This design was run with modified .lib files in place of the original ASAP7 PDK's. Gate delays, capacitances and power were changed (see the excerpt below), so these are not the results of the original ASAP7. The PDK's .lef, .gds and wire RC files are unchanged.

==> src/rtl/mem_access_unit.sv <==
// -----------------------------------------------------------------------------
// mem_access_unit
//
// MEM-stage load/store initiator. Takes one request at a time from the
// pipeline, checks alignment and funct3 legality, then either issues a
// one-cycle write strobe or a one-cycle read strobe. For a read, it waits a
// fixed number of cycles for the synchronous memory data. Load data is
// extracted and sign/zero-extended before it is returned on a response
// channel. The response is held until it is accepted.
//
// Ports
//   clk, rst        rising-edge clock, asynchronous active-high reset
//   req_*           request channel (valid/ready); we=1 store, we=0 load
//   resp_*          response channel; rdata is 0 for stores and errors
//   MemWrite_en     write strobe to data memory (registered)
//   MemRead_en      read strobe to data memory (registered)
//   MEM_funct3_o    access size/type to data memory (registered)
//   mem_addr_o      byte address to memory (registered)
//   mem_wdata_o     store data to memory (registered)
//   mem_rdata_i     read data from memory, RD_LATENCY edges after the read
//                   strobe is sampled
//
// RD_LATENCY must be in 1..4.
// -----------------------------------------------------------------------------
module mem_access_unit #(
  parameter int DATA_WIDTH = 32,
  parameter int RD_LATENCY = 1
) (
  input  logic                  clk,
  input  logic                  rst,
  input  logic                  req_valid_i,
  output logic                  req_ready_o,
  input  logic                  req_we_i,
  input  logic [2:0]            req_funct3_i,
  input  logic [DATA_WIDTH-1:0] req_addr_i,
  input  logic [DATA_WIDTH-1:0] req_wdata_i,
  output logic                  resp_valid_o,
  input  logic                  resp_ready_i,
  output logic [DATA_WIDTH-1:0] resp_rdata_o,
  output logic                  resp_err_o,
  output logic                  MemWrite_en,
  output logic                  MemRead_en,
  output logic [2:0]            MEM_funct3_o,
  output logic [DATA_WIDTH-1:0] mem_addr_o,
  output logic [DATA_WIDTH-1:0] mem_wdata_o,
  input  logic [DATA_WIDTH-1:0] mem_rdata_i
);

  localparam logic [2:0] FUNCT3_LB  = 3'd0;
  localparam logic [2:0] FUNCT3_LH  = 3'd1;
  localparam logic [2:0] FUNCT3_LW  = 3'd2;
  localparam logic [2:0] FUNCT3_LBU = 3'd4;
  localparam logic [2:0] FUNCT3_LHU = 3'd5;
  localparam logic [2:0] FUNCT3_SB  = 3'd0;
  localparam logic [2:0] FUNCT3_SH  = 3'd1;
  localparam logic [2:0] FUNCT3_SW  = 3'd2;

  // The WAIT counter is loaded with RD_LATENCY-1, which is at most 3.
  localparam logic [1:0] WAIT_INIT = 2'(RD_LATENCY - 1);

  typedef enum logic [2:0] {
    IDLE = 3'd0,
    WR   = 3'd1,
    RD   = 3'd2,
    WAIT = 3'd3,
    RESP = 3'd4
  } state_t;

  state_t                state_q,      state_d;
  logic [1:0]            cnt_q,        cnt_d;
  logic [2:0]            funct3_q,     funct3_d;
  logic [1:0]            lane_q,       lane_d;
  logic                  mem_we_q,     mem_we_d;
  logic                  mem_re_q,     mem_re_d;
  logic [2:0]            mem_funct3_q, mem_funct3_d;
  logic [DATA_WIDTH-1:0] mem_addr_q,   mem_addr_d;
  logic [DATA_WIDTH-1:0] mem_wdata_q,  mem_wdata_d;
  logic                  resp_valid_q, resp_valid_d;
  logic                  resp_err_q,   resp_err_d;
  logic [DATA_WIDTH-1:0] resp_rdata_q, resp_rdata_d;

  logic                  req_err;
  logic [7:0]            ld_byte;
  logic [15:0]           ld_half;
  logic [DATA_WIDTH-1:0] ld_data;

  // Legality of the incoming request. Illegal funct3 values are reported the
  // same way as misalignment.
  always_comb begin
    req_err = 1'b0;
    if (req_we_i) begin
      case (req_funct3_i)
        FUNCT3_SB: req_err = 1'b0;
        FUNCT3_SH: req_err = req_addr_i[0];
        FUNCT3_SW: req_err = (req_addr_i[1:0] != 2'b00);
        default:   req_err = 1'b1;
      endcase
    end else begin
      case (req_funct3_i)
        FUNCT3_LB, FUNCT3_LBU: req_err = 1'b0;
        FUNCT3_LH, FUNCT3_LHU: req_err = req_addr_i[0];
        FUNCT3_LW:             req_err = (req_addr_i[1:0] != 2'b00);
        default:               req_err = 1'b1;
      endcase
    end
  end

  // Memory always returns the full aligned word. Select the addressed lane.
  always_comb begin
    ld_byte = mem_rdata_i[{lane_q, 3'b000} +: 8];
    ld_half = mem_rdata_i[{lane_q[1], 4'b0000} +: 16];
    case (funct3_q)
      FUNCT3_LB:  ld_data = {{(DATA_WIDTH-8){ld_byte[7]}}, ld_byte};
      FUNCT3_LBU: ld_data = {{(DATA_WIDTH-8){1'b0}}, ld_byte};
      FUNCT3_LH:  ld_data = {{(DATA_WIDTH-16){ld_half[15]}}, ld_half};
      FUNCT3_LHU: ld_data = {{(DATA_WIDTH-16){1'b0}}, ld_half};
      default:    ld_data = mem_rdata_i;
    endcase
  end

  always_comb begin
    state_d      = state_q;
    cnt_d        = cnt_q;
    funct3_d     = funct3_q;
    lane_d       = lane_q;
    mem_we_d     = mem_we_q;
    mem_re_d     = mem_re_q;
    mem_funct3_d = mem_funct3_q;
    mem_addr_d   = mem_addr_q;
    mem_wdata_d  = mem_wdata_q;
    resp_valid_d = resp_valid_q;
    resp_err_d   = resp_err_q;
    resp_rdata_d = resp_rdata_q;

    case (state_q)
      IDLE: begin
        if (req_valid_i) begin
          funct3_d = req_funct3_i;
          lane_d   = req_addr_i[1:0];
          if (req_err) begin
            // No memory strobe at all; report straight away.
            resp_valid_d = 1'b1;
            resp_err_d   = 1'b1;
            resp_rdata_d = '0;
            state_d      = RESP;
          end else if (req_we_i) begin
            mem_we_d     = 1'b1;
            mem_funct3_d = req_funct3_i;
            mem_addr_d   = req_addr_i;
            mem_wdata_d  = req_wdata_i;
            state_d      = WR;
          end else begin
            // Always read the whole word and extract the lane locally.
            mem_re_d     = 1'b1;
            mem_funct3_d = FUNCT3_LW;
            mem_addr_d   = {req_addr_i[DATA_WIDTH-1:2], 2'b00};
            state_d      = RD;
          end
        end
      end
      WR: begin
        mem_we_d     = 1'b0;
        resp_valid_d = 1'b1;
        resp_err_d   = 1'b0;
        resp_rdata_d = '0;
        state_d      = RESP;
      end
      RD: begin
        mem_re_d = 1'b0;
        cnt_d    = WAIT_INIT;
        state_d  = WAIT;
      end
      WAIT: begin
        if (cnt_q == 2'd0) begin
          resp_valid_d = 1'b1;
          resp_err_d   = 1'b0;
          resp_rdata_d = ld_data;
          state_d      = RESP;
        end else begin
          cnt_d = cnt_q - 2'd1;
        end
      end
      RESP: begin
        if (resp_ready_i) begin
          resp_valid_d = 1'b0;
          resp_err_d   = 1'b0;
          resp_rdata_d = '0;
          state_d      = IDLE;
        end
      end
      default: state_d = IDLE;
    endcase
  end

  always_ff @(posedge clk or posedge rst) begin
    if (rst) begin
      state_q      <= IDLE;
      cnt_q        <= '0;
      funct3_q     <= '0;
      lane_q       <= '0;
      mem_we_q     <= 1'b0;
      mem_re_q     <= 1'b0;
      mem_funct3_q <= '0;
      mem_addr_q   <= '0;
      mem_wdata_q  <= '0;
      resp_valid_q <= 1'b0;
      resp_err_q   <= 1'b0;
      resp_rdata_q <= '0;
    end else begin
      state_q      <= state_d;
      cnt_q        <= cnt_d;
      funct3_q     <= funct3_d;
      lane_q       <= lane_d;
      mem_we_q     <= mem_we_d;
      mem_re_q     <= mem_re_d;
      mem_funct3_q <= mem_funct3_d;
      mem_addr_q   <= mem_addr_d;
      mem_wdata_q  <= mem_wdata_d;
      resp_valid_q <= resp_valid_d;
      resp_err_q   <= resp_err_d;
      resp_rdata_q <= resp_rdata_d;
    end
  end

  // Ready drops together with reset, so nothing is accepted while it is held.
  assign req_ready_o  = (state_q == IDLE) && !rst;
  assign resp_valid_o = resp_valid_q;
  assign resp_err_o   = resp_err_q;
  assign resp_rdata_o = resp_rdata_q;
  assign MemWrite_en  = mem_we_q;
  assign MemRead_en   = mem_re_q;
  assign MEM_funct3_o = mem_funct3_q;
  assign mem_addr_o   = mem_addr_q;
  assign mem_wdata_o  = mem_wdata_q;

endmodule

==> config.mk <==
export PLATFORM = asap7
export DESIGN_NAME = mem_access_unit
export DESIGN_NICKNAME = d
export VERILOG_FILES = /design/src/rtl/mem_access_unit.sv
export SDC_FILE = /design/constraint.sdc
export NUM_CORES = 1
export LEC_CHECK = 0
export ABC_AREA = 1
export BC_NLDM_LIB_FILES = /design/modified/asap7sc7p5t_AO_RVT_FF_nldm_211120.lib /design/modified/asap7sc7p5t_INVBUF_RVT_FF_nldm_220122.lib /design/modified/asap7sc7p5t_OA_RVT_FF_nldm_211120.lib /design/modified/asap7sc7p5t_SIMPLE_RVT_FF_nldm_211120.lib /design/modified/asap7sc7p5t_SEQ_RVT_FF_nldm_220123.lib
export BUFFER_PORTS_ARGS = -buffer_cell BUFx2_ASAP7_75t_R
export CORE_MARGIN = 1
export CORE_UTILIZATION = 38
export CORNER = BC
export CTS_BUF_LIST = BUFx8_ASAP7_75t_R
export DETAILED_ROUTE_END_ITERATION = 12
export MAX_ROUTING_LAYER = M5
export PLACE_DENSITY_LB_ADDON = 0.2
export REMOVE_ABC_BUFFERS = 1
export SYNTH_ARGS = -nofsm -noshare
export SYNTH_HDL_FRONTEND = slang
export SYNTH_SLANG_ARGS = --single-unit
==> constraint.sdc <==
# times in ps, capacitances in fF
create_clock -name clk -period 1383 [get_ports clk]
set_input_delay 69.15 -clock clk [delete_from_list [all_inputs] [get_ports clk]]
set_output_delay 69.15 -clock clk [all_outputs]
set_load 3 [all_outputs]
==> asap7_excerpts/config.mk <==
# Some lines of asap7/config.mk
# A value set with ?= is a default, which the design's own settings replace.
export DONT_USE_CELLS          = *x1p*_ASAP7* *xp*_ASAP7*
export DONT_USE_CELLS          += SDF* ICG*
export MIN_ROUTING_LAYER       ?= M2
export MIN_CLK_ROUTING_LAYER   ?= M4
export MAX_ROUTING_LAYER       ?= M7
==> asap7_excerpts/tech.lef <==
# Some lines of asap7/lef/asap7_tech_1x_201209.lef
LAYER M2
  TYPE ROUTING ;
  DIRECTION HORIZONTAL ;
  WIDTH 0.018 ;
  PITCH 0.045 0.036 ;
END M2
LAYER M3
  TYPE ROUTING ;
  DIRECTION VERTICAL ;
  PITCH 0.036 ;
  WIDTH 0.018 ;
END M3
LAYER M4
  TYPE ROUTING ;
  DIRECTION HORIZONTAL ;
  PITCH 0.048 ;
  WIDTH 0.024 ;
END M4
LAYER M5
  TYPE ROUTING ;
  DIRECTION VERTICAL ;
  PITCH 0.048 ;
  WIDTH 0.024 ;
END M5
LAYER M6
  TYPE ROUTING ;
  DIRECTION HORIZONTAL ;
  PITCH 0.064 ;
  WIDTH 0.032 ;
END M6
LAYER M7
  TYPE ROUTING ;
  DIRECTION VERTICAL ;
  PITCH 0.064 ;
  WIDTH 0.032 ;
  TYPE ROUTING ;
  DIRECTION VERTICAL ;
END M7
# Some lines of asap7/lef/asap7sc7p5t_28_R_1x_220121a.lef
SITE asap7sc7p5t
  CLASS CORE ;
  SIZE 0.054 BY 0.270 ;
END asap7sc7p5t
==> asap7_excerpts/setRC.tcl <==
# Some lines of asap7/setRC.tcl
# Resistance in kohm and capacitance in fF, per um of wire. Final timing uses extracted values instead.
set_layer_rc -layer M2 -resistance 4.62311E-02 -capacitance 1.84542E-01
set_layer_rc -layer M3 -resistance 3.63251E-02 -capacitance 1.53955E-01
set_layer_rc -layer M4 -resistance 2.03083E-02 -capacitance 1.89434E-01
set_layer_rc -layer M5 -resistance 1.93005E-02 -capacitance 1.71593E-01
set_layer_rc -layer M6 -resistance 1.18619E-02 -capacitance 1.76146E-01
set_layer_rc -layer M7 -resistance 1.25311E-02 -capacitance 1.47030E-01
set_wire_rc -signal -resistance 3.23151E-02 -capacitance 1.73323E-01
set_wire_rc -clock -resistance 5.13971E-02 -capacitance 1.44549E-01
==> asap7_excerpts/modified/cells.lib <==
/* modified .lib: these are not the original PDK's values */
/* An excerpt, not the whole library; the values are the modified ones that the flow read. Cells:
   for some kinds of gate, the type with the most instances after synthesis of the first run. Some
   cells of the worst setup path after layout of the first run are included. Some of that path's
   arcs have their delay table, with only the index points near the path's slews and loads. The
   other tables are samples, cut to their first index points. Units and nominal conditions, the same
   in each file, are given once. Other cells, attributes and tables are omitted. */
/* /design/modified/asap7sc7p5t_AO_RVT_FF_nldm_211120.lib (modified) */
library (asap7sc7p5t_AO_RVT_FF_nldm_211120) {
  delay_model : table_lookup;
  capacitive_load_unit (1,ff);
  leakage_power_unit : "1pW";
  time_unit : "1ps";
  voltage_unit : "1V";
  nom_voltage : 0.77;
  lu_table_template (delay_template_7x7_x1) {
    variable_1 : input_net_transition;
    variable_2 : total_output_net_capacitance;
  }
  cell (AO21x1_ASAP7_75t_R) {
    area : 0.08748;
    leakage_power () {
      value : 36.0866;
    }
    pin (Y) {
      direction : output;
      function : "(A1 * A2) + (B)";
      max_capacitance : 46.08;
      timing () {
        related_pin : "A1";
        timing_sense : positive_unate;
        timing_type : combinational;
        cell_rise (delay_template_7x7_x1) {
          index_1 ("5, 10");
          index_2 ("0.72, 1.44, 2.88");
          values ( \
            "14.7666, 17.4907, 22.37", \
            "15.818, 18.5466, 23.4194" \
          );
        }
      }
    }
    pin (A1) {
      direction : input;
      capacitance : 0.725409;
    }
    pin (A2) {
      direction : input;
      capacitance : 0.741982;
    }
    pin (B) {
      direction : input;
      capacitance : 0.742322;
    }
  }
}
/* /design/modified/asap7sc7p5t_INVBUF_RVT_FF_nldm_220122.lib (modified) */
library (asap7sc7p5t_INVBUF_RVT_FF_nldm_211120) {
  lu_table_template (delay_template_7x7_x1) {
    variable_1 : input_net_transition;
    variable_2 : total_output_net_capacitance;
  }
  power_lut_template (power_template_7x7_x1) {
    variable_1 : input_transition_time;
    variable_2 : total_output_net_capacitance;
  }
  cell (BUFx2_ASAP7_75t_R) {
    area : 0.0729;
    leakage_power () {
      value : 45.2289;
    }
    pin (Y) {
      direction : output;
      function : "A";
      max_capacitance : 92.16;
    }
    pin (A) {
      direction : input;
      capacitance : 0.698221;
    }
  }
  cell (BUFx3_ASAP7_75t_R) {
    area : 0.08748;
    pin (Y) {
      direction : output;
      function : "A";
      max_capacitance : 92.16;
      timing () {
        related_pin : "A";
        timing_sense : positive_unate;
        timing_type : combinational;
        cell_rise (delay_template_7x7_x1) {
          index_1 ("20, 40, 80");
          index_2 ("46.08, 92.16");
          values ( \
            "67.6213, 116.463", \
            "72.0898, 120.92", \
            "77.9638, 126.965" \
          );
        }
      }
    }
    pin (A) {
      direction : input;
      capacitance : 0.839151;
    }
  }
  cell (INVx1_ASAP7_75t_R) {
    area : 0.04374;
    leakage_power () {
      value : 22.8313;
    }
    pin (Y) {
      direction : output;
      function : "!A";
      max_capacitance : 46.08;
      timing () {
        related_pin : "A";
        timing_sense : negative_unate;
        timing_type : combinational;
        cell_fall (delay_template_7x7_x1) {
          index_1 ("80, 160");
          index_2 ("0.72, 1.44, 2.88");
          values ( \
            "17.4092, 24.7875, 36.0315", \
            "21.0657, 30.9074, 45.9943" \
          );
        }
      }
      internal_power () {
        related_pin : "A";
        rise_power (power_template_7x7_x1) {
          index_1 ("5, 10, 20");
          index_2 ("0.72, 1.44, 2.88");
          values ( \
            "0.120208, 0.123803, 0.126753", \
            "0.115739, 0.117903, 0.120093", \
            "0.1173, 0.118146, 0.118851" \
          );
        }
      }
    }
    pin (A) {
      direction : input;
      capacitance : 0.635856;
    }
  }
}
/* /design/modified/asap7sc7p5t_OA_RVT_FF_nldm_211120.lib (modified) */
library (asap7sc7p5t_OA_RVT_FF_nldm_211120) {
  lu_table_template (delay_template_7x7_x1) {
    variable_1 : input_net_transition;
    variable_2 : total_output_net_capacitance;
  }
  power_lut_template (power_template_7x7_x1) {
    variable_1 : input_transition_time;
    variable_2 : total_output_net_capacitance;
  }
  cell (OAI21x1_ASAP7_75t_R) {
    area : 0.11664;
    leakage_power () {
      value : 32.9669;
    }
    pin (Y) {
      direction : output;
      function : "(!A1 * !A2) + (!B)";
      max_capacitance : 46.08;
      timing () {
        related_pin : "A2";
        timing_sense : negative_unate;
        timing_type : combinational;
        cell_fall (delay_template_7x7_x1) {
          index_1 ("160, 320");
          index_2 ("0.72, 1.44, 2.88");
          values ( \
            "17.3914, 21.9608, 29.6308", \
            "19.5175, 25.5666, 35.689" \
          );
        }
      }
      internal_power () {
        related_pin : "B";
        when : "(!A1 * A2)";
        rise_power (power_template_7x7_x1) {
          index_1 ("5, 10");
          index_2 ("0.72, 1.44, 2.88");
          values ( \
            "0.484197, 0.49356, 0.506582", \
            "0.472981, 0.47863, 0.490567" \
          );
        }
      }
    }
    pin (A1) {
      direction : input;
      capacitance : 1.33835;
    }
    pin (A2) {
      direction : input;
      capacitance : 1.16523;
    }
    pin (B) {
      direction : input;
      capacitance : 1.4892;
    }
  }
}
/* /design/modified/asap7sc7p5t_SIMPLE_RVT_FF_nldm_211120.lib (modified) */
library (asap7sc7p5t_SIMPLE_RVT_FF_nldm_250407) {
  lu_table_template (delay_template_7x7) {
    variable_1 : input_net_transition;
    variable_2 : total_output_net_capacitance;
  }
  cell (AND3x1_ASAP7_75t_R) {
    area : 0.08748;
    cell_leakage_power : 47.0721;
    leakage_power () {
      value : 47.0721;
    }
    pin (Y) {
      direction : output;
      function : "(A * B * C)";
      max_capacitance : 46.08;
      timing () {
        related_pin : "A";
        timing_sense : positive_unate;
        timing_type : combinational;
        cell_rise (delay_template_7x7) {
          index_1 ("5, 10, 20");
          index_2 ("0.72, 1.44");
          values ( \
            "29.6636, 34.4847", \
            "32.0285, 36.8228", \
            "36.7162, 41.5356" \
          );
        }
      }
    }
    pin (A) {
      direction : input;
      capacitance : 0.797053;
    }
    pin (B) {
      direction : input;
      capacitance : 0.747185;
    }
    pin (C) {
      direction : input;
      capacitance : 0.787409;
    }
  }
  cell (NAND2x1_ASAP7_75t_R) {
    area : 0.08748;
    cell_leakage_power : 27.0184;
    leakage_power () {
      value : 27.0184;
    }
    pin (Y) {
      direction : output;
      function : "(!A) + (!B)";
      max_capacitance : 46.08;
    }
    pin (A) {
      direction : input;
      capacitance : 0.992662;
    }
    pin (B) {
      direction : input;
      capacitance : 0.994106;
    }
  }
  cell (NAND2x2_ASAP7_75t_R) {
    area : 0.1458;
    pin (Y) {
      direction : output;
      function : "(!A) + (!B)";
      max_capacitance : 92.16;
      timing () {
        related_pin : "A";
        timing_sense : negative_unate;
        timing_type : combinational;
        cell_rise (delay_template_7x7) {
          index_1 ("80, 160");
          index_2 ("2.88, 5.76");
          values ( \
            "52.3031, 66.1896", \
            "73.1418, 91.3972" \
          );
        }
      }
    }
    pin (A) {
      direction : input;
      capacitance : 1.93116;
    }
    pin (B) {
      direction : input;
      capacitance : 2.04402;
    }
  }
  cell (NOR2x1_ASAP7_75t_R) {
    area : 0.08748;
    cell_leakage_power : 16.0555;
    leakage_power () {
      value : 16.0555;
    }
    pin (Y) {
      direction : output;
      function : "(!A * !B)";
      max_capacitance : 46.08;
    }
    pin (A) {
      direction : input;
      capacitance : 1.05676;
    }
    pin (B) {
      direction : input;
      capacitance : 1.07106;
    }
  }
  cell (NOR2x2_ASAP7_75t_R) {
    area : 0.1458;
    pin (Y) {
      direction : output;
      function : "(!A * !B)";
      max_capacitance : 92.16;
      timing () {
        related_pin : "B";
        timing_sense : negative_unate;
        timing_type : combinational;
        cell_fall (delay_template_7x7) {
          index_1 ("40, 80");
          index_2 ("5.76, 11.52");
          values ( \
            "35.0312, 49.9791", \
            "45.28, 65.0029" \
          );
        }
      }
    }
    pin (A) {
      direction : input;
      capacitance : 2.04506;
    }
    pin (B) {
      direction : input;
      capacitance : 2.15978;
    }
  }
  cell (TIEHIx1_ASAP7_75t_R) {
    area : 0.04374;
    cell_leakage_power : 0.588095;
    leakage_power () {
      value : 0.588095;
    }
    pin (H) {
      direction : output;
      function : "1";
    }
  }
}
/* /design/modified/asap7sc7p5t_SEQ_RVT_FF_nldm_220123.lib (modified) */
library (asap7sc7p5t_SEQ_RVT_FF_nldm_220123) {
  lu_table_template (delay_template_7x7) {
    variable_1 : input_net_transition;
    variable_2 : total_output_net_capacitance;
  }
  power_lut_template (passive_power_template_7x1) {
    variable_1 : input_transition_time;
  }
  cell (DFFASRHQNx1_ASAP7_75t_R) {
    area : 0.37908;
    leakage_power () {
      value : 116.309;
    }
    pin (QN) {
      direction : output;
      function : "IQN";
      max_capacitance : 46.08;
      timing () {
        related_pin : "CLK";
        timing_sense : non_unate;
        timing_type : rising_edge;
        cell_fall (delay_template_7x7) {
          index_1 ("10, 20");
          index_2 ("5.76, 11.52");
          values ( \
            "107.161, 135.901", \
            "112.35, 141.086" \
          );
        }
      }
    }
    pin (CLK) {
      direction : input;
      capacitance : 0.633972;
      internal_power () {
        when : "(!D * !RESETN * !SETN * !QN)";
        rise_power (passive_power_template_7x1) {
          index_1 ("5, 10");
          values ( \
            "0.34788, 0.342846" \
          );
        }
      }
    }
    pin (D) {
      direction : input;
      capacitance : 0.785521;
    }
    pin (RESETN) {
      direction : input;
      capacitance : 1.01167;
    }
    pin (SETN) {
      direction : input;
      capacitance : 1.46722;
    }
    ff (IQN,IQNN) {
      clear : "!SETN";
      clocked_on : "CLK";
      next_state : "!D";
      preset : "!RESETN";
    }
  }
}
(results with the modified .lib)
## Yosys cells after proc, flatten, opt, wreduce, memory -nomap -nowiden

Index checks and enable logic that the tools add are counted.
Widths: inputs -> output; s select.

- Bits in latches: 0
- Bits of input ports: 104
- Bits in read-only memories: 0
- Memories: 0
- Logic and storage cells: 90
- Register bits after elaboration: 113
- Memory bits (writable): 0
- Output and inout bits: 104

- Reductions and logical operators: 21
- Bitwise gates (word level): 1
- Div/mod/pow operators: 0
- Multiply operators: 0
- Muxes and demuxes: 34
- Shift operators: 2
- Equal/unequal tests: 19
- Add/sub/neg operators: 1
- Order comparisons: 0

Operators with widths:

| kind | number |
|---|---|
| $pmux 32 s4 | 2 |
| $mux 32 | 4 |
| $shiftx 32x6->16 | 1 |
| $shiftx 32x6->8 | 1 |
| $ne 2x2->1 const B | 8 |
| $eq 3x3->1 const B | 5 |
| $mux 3 | 5 |
| $pmux 3 s5 | 1 |
| $mux 1 | 12 |
| $reduce_and 4->1 | 3 |
| $eq 3x1->1 const B | 3 |
| $eq 3x2->1 const B | 3 |
| $logic_not 3->1 | 3 |
| $pmux 1 s4 | 2 |
| $reduce_bool 2->1 | 4 |
| $mux 2 | 3 |
| $pmux 1 s3 | 2 |
| $reduce_and 3->1 | 2 |
| $reduce_and 5->1 | 1 |
| $pmux 1 s2 | 2 |
| $pmux 2 s2 | 1 |
| $reduce_and 2->1 | 2 |
| $reduce_bool 4->1 | 1 |
| $reduce_or 2->1 | 2 |
| 5 further kinds | 5 |

## Longest topological paths before layout

Gate-level depths: netlist of the first run.

- Depth in word-level cells: 7
- Gate-level depth with buffers: 9
- Gate-level depth less buffers: 7

## Worst setup path after synthesis of the first run

No wires, ideal clock.

- Path type: reg-to-reg
- Start point: reg state_q[2]
- End point: reg mem_wdata_q[27] (netlist: mem_wdata_o[27])
- Path slack: 921.5 ps
- Period minus slack after synthesis: 461.5 ps
- Buffers on the path: 1
- Data required time: 1352.2 ps
- Stages on the path, launching flop included: 9
- Library setup time: 30.8 ps
- Arrival time: 430.7 ps
- Path through: DFFASRHQNx1 > NAND2x2 > NOR2x2 > NAND2x2 > INVx1 > NAND2x2 > BUFx2 > OAI21x1 > OAI21x1

- Longest elaborated chain between the ends: 2

RTL lines:

| what | line | RTL |
|---|---|---|
| start, declared | 69 | `state_t state_q, state_d;` |
| start signal, assigned | 210 | `state_q <= state_d;` |
| $logic_not 3->1 | 135 | `case (state_q)` |
| $reduce_and 4->1 (no source line) | - |  |
| end signal, assigned | 218 | `mem_wdata_q <= mem_wdata_d;` |
| end, declared | 77 | `logic [DATA_WIDTH-1:0] mem_wdata_q, mem_wdata_d;` |

Every way passes these cells.
A chain may end at the register's enable or synchronous reset.

## Worst setup path in the final report of the first run

Same ends and word-level chain as after synthesis.

## Cells and area after synthesis of the first run, for the excerpt's cell types

Instances and area:

| library cell | number | area of all instances (µm²) |
|---|---|---|
| INVx1 | 172 | 7.523 |
| OAI21x1 | 162 | 18.896 |
| DFFASRHQNx1 | 113 | 42.836 |
| AO21x1 | 57 | 4.986 |
| NAND2x1 | 42 | 3.674 |
| BUFx2 | 39 | 2.843 |
| NOR2x1 | 27 | 2.362 |
| NAND2x2 | 4 | 0.583 |
| NOR2x2 | 2 | 0.292 |
| AND3x1 | 2 | 0.175 |
| TIEHIx1 | 1 | 0.044 |
| types not in the excerpt (10) | 85 | 12.101 |
| all cells | 706 | 96.315 |

## Slew, load and delay along the final worst setup path of the first run

Extracted parasitics: loads include the wires, and delays are computed at the effective capacitance, not at the whole load.

- Path type: reg-to-reg
- Clock arrival at the launching flip-flop: 61.2 ps

Arcs:

| library cell | timing arc | edges | input wire delay (ps) | slew at the input (ps) | fanout | load capacitance (fF) | cell delay (ps) | output arrival (ps) |
|---|---|---|---|---|---|---|---|---|
| DFFASRHQNx1 | CLK->QN | rise->fall | 0.0 | 16.0 | 6 | 6.67 | 114.7 | 175.9 |
| NAND2x2 | A->Y | fall->rise | 0.4 | 85.2 | 4 | 5.73 | 67.4 | 243.7 |
| NOR2x2 | B->Y | rise->fall | 0.6 | 76.3 | 6 | 7.44 | 49.6 | 293.9 |
| NAND2x2 | B->Y | fall->rise | 0.9 | 63.4 | 8 | 8.52 | 64.3 | 359.1 |
| INVx1 | A->Y | rise->fall | 0.3 | 81.6 | 1 | 0.95 | 19.8 | 379.1 |
| BUFx3 | A->Y | fall->fall | 0.1 | 27.7 | 38 | 35.87 | 50.9 | 430.1 |
| NAND2x2 | B->Y | fall->rise | 1.0 | 84.0 | 1 | 0.89 | 33.3 | 464.4 |
| BUFx3 | A->Y | rise->rise | 0.1 | 35.9 | 62 | 70.13 | 62.0 | 526.4 |
| OAI21x1 | A2->Y | rise->fall | 64.1 | 266.6 | 1 | 1.59 | 25.3 | 615.9 |
| OAI21x1 | B->Y | fall->rise | 0.1 | 48.0 | 1 | 0.96 | 13.7 | 629.7 |

- Arrival time: 629.8 ps
- Data required time: 1417.2 ps
- Path slack: 787.4 ps

(results with the modified .lib)
==> key figures, run 1 <==
Synth
  • Yosys Warn Count: 1
  • Synth Instances: 706
  • Avg Cell Area, Syn: about 0.14 sq um
  • Synth cell types: 21
  • Mapped cell area: 96.32 sq um
  • Top cell type by total area after synthesis: DFFASRHQNx1
  • Flop and latch count out of synthesis: 113
  • Register area share after synthesis: 44.47%
  • Top post-synthesis cells by area: DFFASRHQNx1 44%, OAI21x1 20%, INVx1 7.8%
  • Share of the synthesized area in the top cell type: 44.47%

Setup path
  • CP arrival: 630 ps
  • Worst path max stage delay: 115 ps
  • Critical path type: flip-flop to flip-flop
  • Crit path launch type: flip-flop
  • Worst R2R Setup Slack: 787 ps
  • Worst-path maximum fanout: 62
  • Crit path top cell by count: NAND2x2
  • CP cell instances: NAND2x2 -> NOR2x2 -> NAND2x2 -> INVx1 -> BUFx3 -> NAND2x2 -> BUFx3 -> OAI21x1 -> OAI21x1
  • CP Capture Type: flip-flop
  • Slowest CP cell: DFFASRHQNx1
  • Critical Path RT: 1417 ps

Pwr
  • Psw: around 0.35 mW
  • Clock network fraction of total power: approximately 18%
  • Peak supply drop: 1.629 mV
  • Sw Share: 49.34%
  • Overall power: slightly above 0.7 mW
  • Sequential power share: 28.2%
  • P_leak: 26.88 nW
  • Int Pwr: 0.3599 mW
  • Logic pwr share: 53.9%
  • Power Density: roughly 5700 nW/um^2

Drt
  • Remaining DRCs: 0
  • Final ANT Viol Nets: 0
  • Via density: 6.320
  • Pre-antenna DRT Iters: 4
  • WL/cell: 1.906 um
  • Drt total wl: 2177 um
  • WL M2: 860 um
  • DR WL M4: roughly 240 um
  • Via count: 7,217
  • DR iter-0 viols: 131
  • M3 WL: 984 um

Final layout
  • Nets: 1,117
  • Area of the multi-input gates: 42.82 sq um
  • Share of cells above drive strength 1: between 30% and 40%
  • Fin area: 123.8 sq um
  • Ant diodes: 0
  • # fillers: around 1,400
  • Register Area: 42.84 sq um
  • P&R area growth vs syn: 28.55%

Timing
  • Tcrit/Tclk final: between 40 and 50%
  • Unrepaired setup endpoints after global routing: false
  • Finish-stage setup viols: 0
  • Slew Viols, Final: 0
  • Slew headroom: 6.503%
  • Tmin final: 595.6 ps
  • Setup_tns: 0 ps
  • Worst-case clock skew: 4.187 ps
  • Slew @ Worst Pin: 299.2 ps
  • Final hold slack: 10.73 ps
  • Fmax: 1.679 GHz
  • Final hold violation count: 0

Clock network
  • CTS Hold Buffers Added: 0
  • Clock slew at reported path FFs: roughly 19 ps
  • H-tree levels: 4
  • Setup Buffers After CTS: 0
  • Root Buffer Master: BUFx8
  • CTS buffer count: 17
  • CTS Buffer Depth: 2
  • Skew-Pair Late Insertion Delay: 61 ps
  • Clk sinks: around 110
  • Post-CTS resize count: 0
  • CTS tree: done

Placement
  • DPL Wire Length: 1573 um
  • GPL Wtd Cong: approximately 0.58
  • Number of buffers added on ports: between 200 and 250
  • Area post-placement: 117.6 sq um

Run status
  • Status: finished clean

Floorplanning
  • Die width: between 15 and 20 um
  • Site row count: 58
  • Starting Density: 38.74%
  • Die area: 321.1 sq um
  • Die Span Y: 17.92 um
  • Core area: approximately 250 sq um
  • I/O Pins: between 200 and 250

Global routing
  • Vias in the first global route: 6,824
  • Total grt overflow: 0
  • First-pass GRT wire length: 3480 um
  • Largest net degree at the start of global routing: 63
  • Tot GR Track Use: between 10% and 20%

Min path
  • Worst min path class: primary input to flip-flop

Run
  • Max cap viols: 0
[flip-flops by register name, summed over array words and instances, names as in the netlist]
name / cells
MEM_funct3_o: 3
state_q: 3
lane_q: 2
resp_err_o: 1
resp_valid_o: 1
MemRead_en: 1
funct3_q: 3
resp_rdata_o: 32
cnt_q: 2
mem_addr_o: 32
MemWrite_en: 1
mem_wdata_o: 32
[cell usage in the layout, fill, tap and decap left out, drive strengths merged]
cell and count:
BUF 235, INV 179, OAI21 162, DFFASRHQN 113, TIEHI 113, AO21 57
NAND2 46, OA21 33, NOR2 29, AO31 16, AOI21 14, OAI22 10
CKINVDC 8, NOR3 3, AOI211 2, AOI22 2, AND3 2, AO32 1
AO211 1
[path summary, 6_finish.rpt]
| path | startpoint | to | depth (start not counted) |
|---|---|---|---|
| worst min-delay path | req_wdata_i[11] | mem_wdata_o[11]$_DFFE_PP0P_ | 3 |
| worst max register to register | state_q[2]$_DFFE_PP0P_ | mem_wdata_o[27]$_DFFE_PP0P_ | 9 |
| min in group asynchronous | rst | mem_wdata_o[1]$_DFFE_PP0P_ | 2 |
| max in group asynchronous | rst | state_q[0]$_DFFE_PP0P_ | 3 |
| worst min register to register | MEM_funct3_o[1]$_DFFE_PP0P_ | MEM_funct3_o[1]$_DFFE_PP0P_ | 1 |
| worst max-delay path | state_q[2]$_DFFE_PP0P_ | mem_wdata_o[27]$_DFFE_PP0P_ | 9 |
[power by group through the flow]
| stage | registers (mW) | logic, mW | clock network (mW) |
|---|---|---|---|
| finish | 0.200 | 0.383 | 0.127 |
| global route | 0.203 | 0.403 | 0.133 |
| CTS | 0.201 | 0.386 | 0.128 |
| detailed placement | 0.204 | 0.385 | 0 |
| global placement | 0.203 | 0.384 | 0 |
| floorplan | 0.207 | 0.303 | 0 |
[worst max-delay path: cells and delay by family (launching register included)]
family,cells,cell delay (ps)
AOI/OAI and AO/OA,2,39
buffers and inverters,3,133
DFF,1,115
and+or+nand+nor,4,215
[cells by family (layout without fill, tap and decap cells)]
logic type / count (synthesis) / count (layout) / synth area share (%)
buffers and inverters: 214 / 422 / 11.22
other: 1 / 113 / 0.04541
AOI/OAI and AO/OA: 298 / 298 / 36.41
and+or+nand+nor: 80 / 80 / 7.856
DFF: 113 / 113 / 44.47
[per-stage QoR]
step                setup slack (ps)  util (%)  instances
finish                         787.4     49.80       1142
floorplan                      580.7         -        776
CTS                            808.5     49.80       1142
global placement               817.1     47.30       1110
global route                   772.9     49.80       1142
detailed placement             812.3     47.30       1110
[routing by layer]
layer | up-vias | GRT usage (%) | share of wire [%]
M6 | 0 | - | 0
M1 | 2750 | - | -
M5 | 0 | 2.744 | 4.3
M7 | - | - | 0
M4 | 106 | 4.273 | 11
M2 | 3949 | 19.51 | 40
M3 | 412 | 15.29 | 45
[cell usage after synthesis]
cell and n:
AO211x2 1, TIEHIx1 1, AO32x1 1, NAND2x1 42, OAI22x1 10, AOI22x1 2
DFFASRHQNx1 113, AO21x1 57, AO31x2 16, INVx1 172, NAND2x2 4, OAI21x1 162
OA21x2 33, NOR2x1 27, AOI21x1 14, BUFx2 39, BUFx6f 3, NOR2x2 2
AOI211x1 2, NOR3x1 3, AND3x1 2
[layout make-up]
| type | instances | share of cell area, % |
|---|---|---|
| clock inverter | 15 | 2.614 |
| multi-input combinational | 378 | 34.59 |
| inverter | 172 | 6.112 |
| timing repair buffer | 218 | 12.97 |
| tie | 113 | 3.992 |
| tap | 116 | 2.732 |
| sequential | 113 | 34.60 |
| clock buffer | 17 | 2.402 |
Power figures use the tool's default switching activity.
==> run 2, diff against run 1 <==
- clock period: 1383 -> 570 ps (I/O delays scaled with it)
(results with the modified .lib)
==> run 2 against run 1 <==
  * The flow now finishes with violations (negative hold slack)
  * Combinational power is 150% higher
  * Worst setup slack got worse by 720 ps
  * Clock skew about the same
  * Sequential share of layout area fell by 2.2 points
  * Critical endpoint is now mem_addr_o[7]$_DFFE_PP0P_
==> key figures, run 2 (synthesis gave the netlist of run 1 again) <==
Final layout
  • Most frequent cells in the layout: 345 x BUFx2, 171 x INVx1, 162 x OAI21x1
  • Final core utilization: 53.24% (+3.4 points)
  • Final std cells w/o fill: 1,282 (+12%)
  • Share of cells above drive strength 1: 38.51% (+8.4 points)
  • Commonest non-fill, non-tap cell in the layout: BUFx2
  • Ant diodes: 0 (unchanged)
  • P&R area growth vs syn: 37.44%
  • # fillers: 1,373 (-2.1%)
  • Nets: 1,258 (+13%)

Clock network
  • CTS tree: done
  • Clk sinks: 113 (unchanged)
  • Post-CTS resize count: 0 (unchanged)
  • Clock slew at reported path FFs: 16 ps (-3 ps)
  • Skew-Pair Late Insertion Delay: 61 ps (about the same)
  • Setup Buffers After CTS: 0 (unchanged)
  • Root Buffer Master: BUFx8
  • CTS buffer count: 17 (unchanged)
  • CTS Hold Buffers Added: 138 (+138)
  • H-tree levels: 4 (unchanged)
  • CTS Buffer Depth: 2 (unchanged)

Drt
  • DR iter-0 viols: 102 (-22%)
  • Via count: 7,821 (+8.4%)
  • Pre-antenna DRT Iters: 4 (unchanged)
  • Final ANT Viol Nets: 0 (unchanged)
  • WL/cell: 1.792 um (-6.0%)
  • Drt total wl: 2297 um (+5.5%)
  • Remaining DRCs: 0 (unchanged)
  • Via density: 6.101 (-3.5%)

Pwr
  • Sw Share: 48.81% (-0.52 points)
  • Clock network fraction of total power: 16.2% (-1.7 points)
  • Peak supply drop: 4.917 mV (+200%)
  • Power Density: 12,960 nW/um^2 (+130%)
  • P_leak: 29.95 nW (+11%)
  • Psw: 0.8374 mW (+140%)
  • Sequential power share: 28.0% (-0.2 points)
  • Int Pwr: 0.8781 mW (+140%)
  • Logic pwr share: 55.8% (+1.9 points)

Setup path
  • CP Capture Type: flip-flop
  • Worst-path maximum fanout: 37 (-40%)
  • Worst R2R Setup Slack: 71 ps (-717 ps)
  • Critical path type: flip-flop to flip-flop
  • Critical Path Source: state_q[2]$_DFFE_PP0P_
  • Critical Path RT: 605 ps (-812 ps)
  • RR Startpoint: state_q[2]$_DFFE_PP0P_
  • Reg2Reg Capture Point: mem_addr_o[7]$_DFFE_PP0P_
  • Crit path launch type: flip-flop
  • Register-to-Register Path Depth: 7 (-2)
  • CP arrival: 535 ps (-95 ps)

Timing
  • Slew @ Worst Pin: 247.6 ps (-51.56 ps)
  • Worst-case clock skew: 4.160 ps (-0.02744 ps)
  • Tcrit/Tclk final: 87.61% (+45 points)
  • Fmax: 2.002 GHz (+19%)
  • Slew Viols, Final: 0 (unchanged)
  • Finish-stage setup viols: 0 (unchanged)
  • Final hold slack: -3.672 ps (-14.40 ps)
  • Final hold violation count: 4 (+4)
  • Unrepaired setup endpoints after global routing: false
  • Tmin final: 499.4 ps (-96.22 ps)
  • Setup ws final: 70.61 ps (-716.8 ps)
  • Slew headroom: 22.62% (+16 points)

Placement
  • Number of buffers added on ports: 207 (unchanged)
  • Pre-CTS setup slack: 80.31 ps (-732.0 ps)
  • DPL Wire Length: 1620 um (+2.9%)
  • GPL Wtd Cong: 0.5887 (+0.82%)
  • Post-Place Cells: 1,113 (+0.27%)

Min path
  • Worst min path class: primary input to async pin

Global routing
  • Largest net degree at the start of global routing: 63 (unchanged)
  • First-pass GRT wire length: 3724 um (+7.0%)
  • Total grt overflow: 0 (unchanged)
  • Vias in the first global route: 7,661 (+12%)
  • Tot GR Track Use: 11.59% (+0.60 points)

Run status
  • Status: complete, but fails checks
  • Failing checks: negative hold slack

Floorplanning
  • I/O Pins: 208 (unchanged)
  • Core area: 248.6 sq um (unchanged)
  • Starting Density: 38.74% (unchanged)
  • Die width: 17.92 um (unchanged)
  • Die area: 321.1 sq um (unchanged)
  • Site row count: 58 (unchanged)
  • Die Span Y: 17.92 um (unchanged)

Run
  • Max cap viols: 0 (unchanged)
run 2: cell types whose count changed in the layout (fill, tap and decap cells not counted), sizes merged:
cell,change
BUF,+141
CKINVDC,-7
INV,+6
run 2: routing by layer:
metal,wire (um),global-route usage [%]
M7,0,-
M6,0,-
M5,97,2.744
M4,240,3.823
M3,1087,17.08
M2,872,20.19
run 2: worst max path at each step:
stage / to / slack (ps)
2_1_floorplan: mem_addr_o[10]$_DFFE_PP0P_ / -232
3_3_place_gp: mem_addr_o[7]$_DFFE_PP0P_ / 86
3_5_place_dp: mem_addr_o[22]$_DFFE_PP0P_ / 80
4_1_cts: mem_addr_o[31]$_DFFE_PP0P_ / 76
5_1_grt: mem_addr_o[5]$_DFFE_PP0P_ / 54
6_report: mem_addr_o[7]$_DFFE_PP0P_ / 71
run 2: final cells by class:
type / count / area (sq um) / share of cell area, %
tie cells: 113 / 4.943 / 3.734
repair buffers: 359 / 26.55 / 20.06
flip-flops and latches: 113 / 42.84 / 32.36
multi-input cells: 378 / 42.82 / 32.35
well taps: 116 / 3.383 / 2.555
clock buffers: 17 / 2.974 / 2.247
inverters: 172 / 7.567 / 5.716
clock inverters: 14 / 1.298 / 0.9803
run 2: metrics by stage:
step                total power [mW]  hold slack, ps  TNS, ps  cell area [sq um]
global placement               1.425           42.03        0              118.0
CTS                            1.727          0.4576        0              132.4
finish                         1.715          -3.672        0              132.4
floorplan                      1.233           26.52   -16776              97.93
detailed placement             1.430           42.26        0              118.0
global route                   1.786          0.4756        0              132.4
run 2: power by group through the flow:
stage	Clock, mW	Combinational, mW	Sequential, mW
finish	0.278	0.957	0.481
global route	0.292	1.01	0.486
CTS	0.282	0.964	0.481
detailed placement	0	0.942	0.488
global placement	0	0.939	0.486
floorplan	0	0.731	0.502
run 2: worst max-delay path, stage by stage (launching register included):
cell and delay [ps]:
DFFASRHQNx1 114, NAND2x2 67, NOR2x2 49, NAND2x2 64, INVx1 37, NAND2x2 30, BUFx3 51, OA21x2 36
==> run 3, diff against run 2 <==
- PLACE_DENSITY_LB_ADDON: 0.2 -> 0.15
(results with the modified .lib)
==> run 3 against run 2 <==
  * The flow now finishes without violations
  * Non-clock buffer count up 35
  * Die area stayed put
  * Clock power rose by 10%
  * Core utilization up 1.6 points
  * Hold slack improved by 5.7 ps
  * Register-to-register slack worse by 7 ps
  * Largest cell class unchanged
  * Largest power group unchanged
==> key figures, run 3 (synthesis gave the netlist of run 1 again) <==
Setup path
  • Register-to-Register Path Depth: 8 (+1)
  • Critical Path RT: 608 ps (+3 ps)
  • CP Capture Type: flip-flop
  • Critical Path Source: state_q[2]$_DFFE_PP0P_
  • Worst-path maximum fanout: 44 (+19%)
  • Reg2Reg Capture Point: mem_addr_o[26]$_DFFE_PP0P_
  • Critical path type: flip-flop to flip-flop
  • Worst R2R Setup Slack: 64 ps (-7 ps)
  • End point of the critical path: mem_addr_o[26]$_DFFE_PP0P_
  • Crit path launch type: flip-flop
  • RR Startpoint: state_q[2]$_DFFE_PP0P_
  • CP arrival: 545 ps (+10 ps)

Final layout
  • Final std cells w/o fill: 1,318 (+2.8%)
  • # fillers: 1,360 (-0.95%)
  • Most frequent cells in the layout: 377 x BUFx2, 170 x INVx1, 162 x OAI21x1
  • Commonest non-fill, non-tap cell in the layout: BUFx2
  • Nets: 1,293 (+2.8%)
  • Share of cells above drive strength 1: 40.43% (+1.9 points)
  • P&R area growth vs syn: 41.66%
  • Ant diodes: 0 (unchanged)

Pwr
  • Clock network fraction of total power: 17.4% (+1.2 points)
  • Int Pwr: 0.9015 mW (+2.7%)
  • Psw: 0.8651 mW (+3.3%)
  • Sw Share: 48.97% (+0.16 points)
  • Power Density: 12,950 nW/um^2 (about the same)
  • Logic pwr share: 55.5% (-0.3 points)
  • P_leak: 31.24 nW (+4.3%)
  • Peak supply drop: 4.508 mV (-8.3%)
  • Sequential power share: 27.1% (-0.9 points)

Timing
  • Slew @ Worst Pin: 253.4 ps (+5.796 ps)
  • Tcrit/Tclk final: 88.82% (+1.2 points)
  • Finish-stage setup viols: 0 (unchanged)
  • Worst-case clock skew: 3.667 ps (-0.4930 ps)
  • Slew headroom: 20.80% (-1.8 points)
  • Slew Viols, Final: 0 (unchanged)
  • Unrepaired setup endpoints after global routing: false
  • Final hold violation count: 0 (-4)
  • Setup ws final: 63.72 ps (-6.886 ps)
  • Tmin final: 506.3 ps (+6.886 ps)
  • Fmax: 1.975 GHz (-1.4%)

Run status
  • Status: finished clean

Global routing
  • Tot GR Track Use: 11.66% (+0.061 points)
  • Total grt overflow: 0 (unchanged)
  • Vias in the first global route: 7,828 (+2.2%)
  • Largest net degree at the start of global routing: 96 (+52%)
  • First-pass GRT wire length: 3739 um (+0.40%)

Clock network
  • CTS buffer count: 17 (unchanged)
  • Root Buffer Master: BUFx8
  • CTS tree: done
  • CTS Buffer Depth: 2 (unchanged)
  • Skew-Pair Late Insertion Delay: 60 ps (about the same)
  • Clk sinks: 113 (unchanged)
  • Post-CTS resize count: 0 (unchanged)
  • H-tree levels: 4 (unchanged)
  • Clock slew at reported path FFs: 17 ps (about the same)

Drt
  • Via density: 6.022 (-1.3%)
  • DR iter-0 viols: 190 (+86%)
  • Final ANT Viol Nets: 0 (unchanged)
  • M3 WL: 1125 um (+3.5%)
  • DR WL M4: 197 um (-18%)
  • WL M2: 871 um (-0.11%)
  • Pre-antenna DRT Iters: 4 (unchanged)
  • WL/cell: 1.743 um (-2.7%)
  • Remaining DRCs: 0 (unchanged)
  • Via count: 7,937 (+1.5%)
  • Drt total wl: 2297 um (unchanged)
  • Max layer used: M5

Placement
  • GPL Wtd Cong: 0.5780 (-1.8%)
  • Post-Place Cells: 1,116 (+0.27%)
  • Pre-CTS setup slack: 91.11 ps (+10.80 ps)
  • DPL Wire Length: 1594 um (-1.6%)
  • Number of buffers added on ports: 207 (unchanged)

Floorplanning
  • Die area: 321.1 sq um (unchanged)
  • Starting Density: 38.74% (unchanged)
  • Die Span Y: 17.92 um (unchanged)
  • I/O Pins: 208 (unchanged)
  • Core area: 248.6 sq um (unchanged)
  • Die width: 17.92 um (unchanged)
  • Site row count: 58 (unchanged)

Min path
  • Worst min path class: primary input to flip-flop

Run
  • Max cap viols: 0 (unchanged)
-- run 3: power by group through the flow --
| stage | Clock [mW] | Combinational [mW] | Sequential (mW) |
|---|---|---|---|
| floorplan | 0 | 0.731 | 0.502 |
| global placement | 0 | 0.944 | 0.485 |
| detailed placement | 0 | 0.946 | 0.486 |
| CTS | 0.311 | 0.987 | 0.479 |
| global route | 0.321 | 1.03 | 0.483 |
| finish | 0.307 | 0.981 | 0.479 |
-- run 3: cell type report --
cell class	instances	area (sq um)	share of cell area [%]
sequential	113	42.84	31.40
multi-input combinational	378	42.82	31.38
timing repair buffer	394	29.15	21.36
inverter	172	7.567	5.546
tie	113	4.943	3.623
tap	116	3.383	2.479
clock buffer	17	2.974	2.180
clock inverter	15	2.770	2.030
-- run 3: critical path, cell delays in order (launching register included) --
cell         delay [ps]
DFFASRHQNx1         116
NAND2x2              67
NOR2x2               49
NAND2x2              66
INVx1                38
NAND2x2              35
BUFx6f               34
OA21x2               34
BUFx2                17
-- run 3: repair_timing --
action | in CTS | in global routing
hold buffers | 170 | 0
setup buffers | 0 | 0
hold endpoints to repair | 92 | 0
-- run 3: stage by stage --
step           utilization [%]  cell area [sq um]  TNS [ps]  power [mW]  hold slack [ps]
2_1_floorplan                -              97.93    -16776       1.233            26.52
3_3_place_gp             47.58              118.3         0       1.428            34.79
3_5_place_dp             47.58              118.3         0       1.432            34.64
4_1_cts                  54.88              136.4         0       1.777           0.1171
5_1_grt                  54.88              136.4         0       1.835           0.7896
6_report                 54.88              136.4         0       1.767            1.983
-- run 3: metal layers --
| layer | global-route usage, % | vias up |
|---|---|---|
| M2 | 19.58 | 4296 |
| M4 | 3.153 | 121 |
| M1 | - | 3102 |
| M5 | 2.970 | 0 |
| M3 | 18.13 | 418 |
| M7 | - | - |
| M6 | - | 0 |
-- run 3: worst min-delay path by stage --
stage,from,endpoint,slack (ps),depth (start not counted)
after floorplan,req_wdata_i[0],mem_wdata_o[0]$_DFFE_PP0P_,27,2
after global placement,rst,mem_wdata_o[13]$_DFFE_PP0P_,35,2
after detailed placement,rst,mem_wdata_o[30]$_DFFE_PP0P_,35,2
after CTS,req_addr_i[4],mem_addr_o[4]$_DFFE_PP0P_,0.1,4
after global routing,req_addr_i[4],mem_addr_o[4]$_DFFE_PP0P_,0.8,4
final,mem_rdata_i[5],resp_rdata_o[5]$_DFFE_PP0P_,2,4
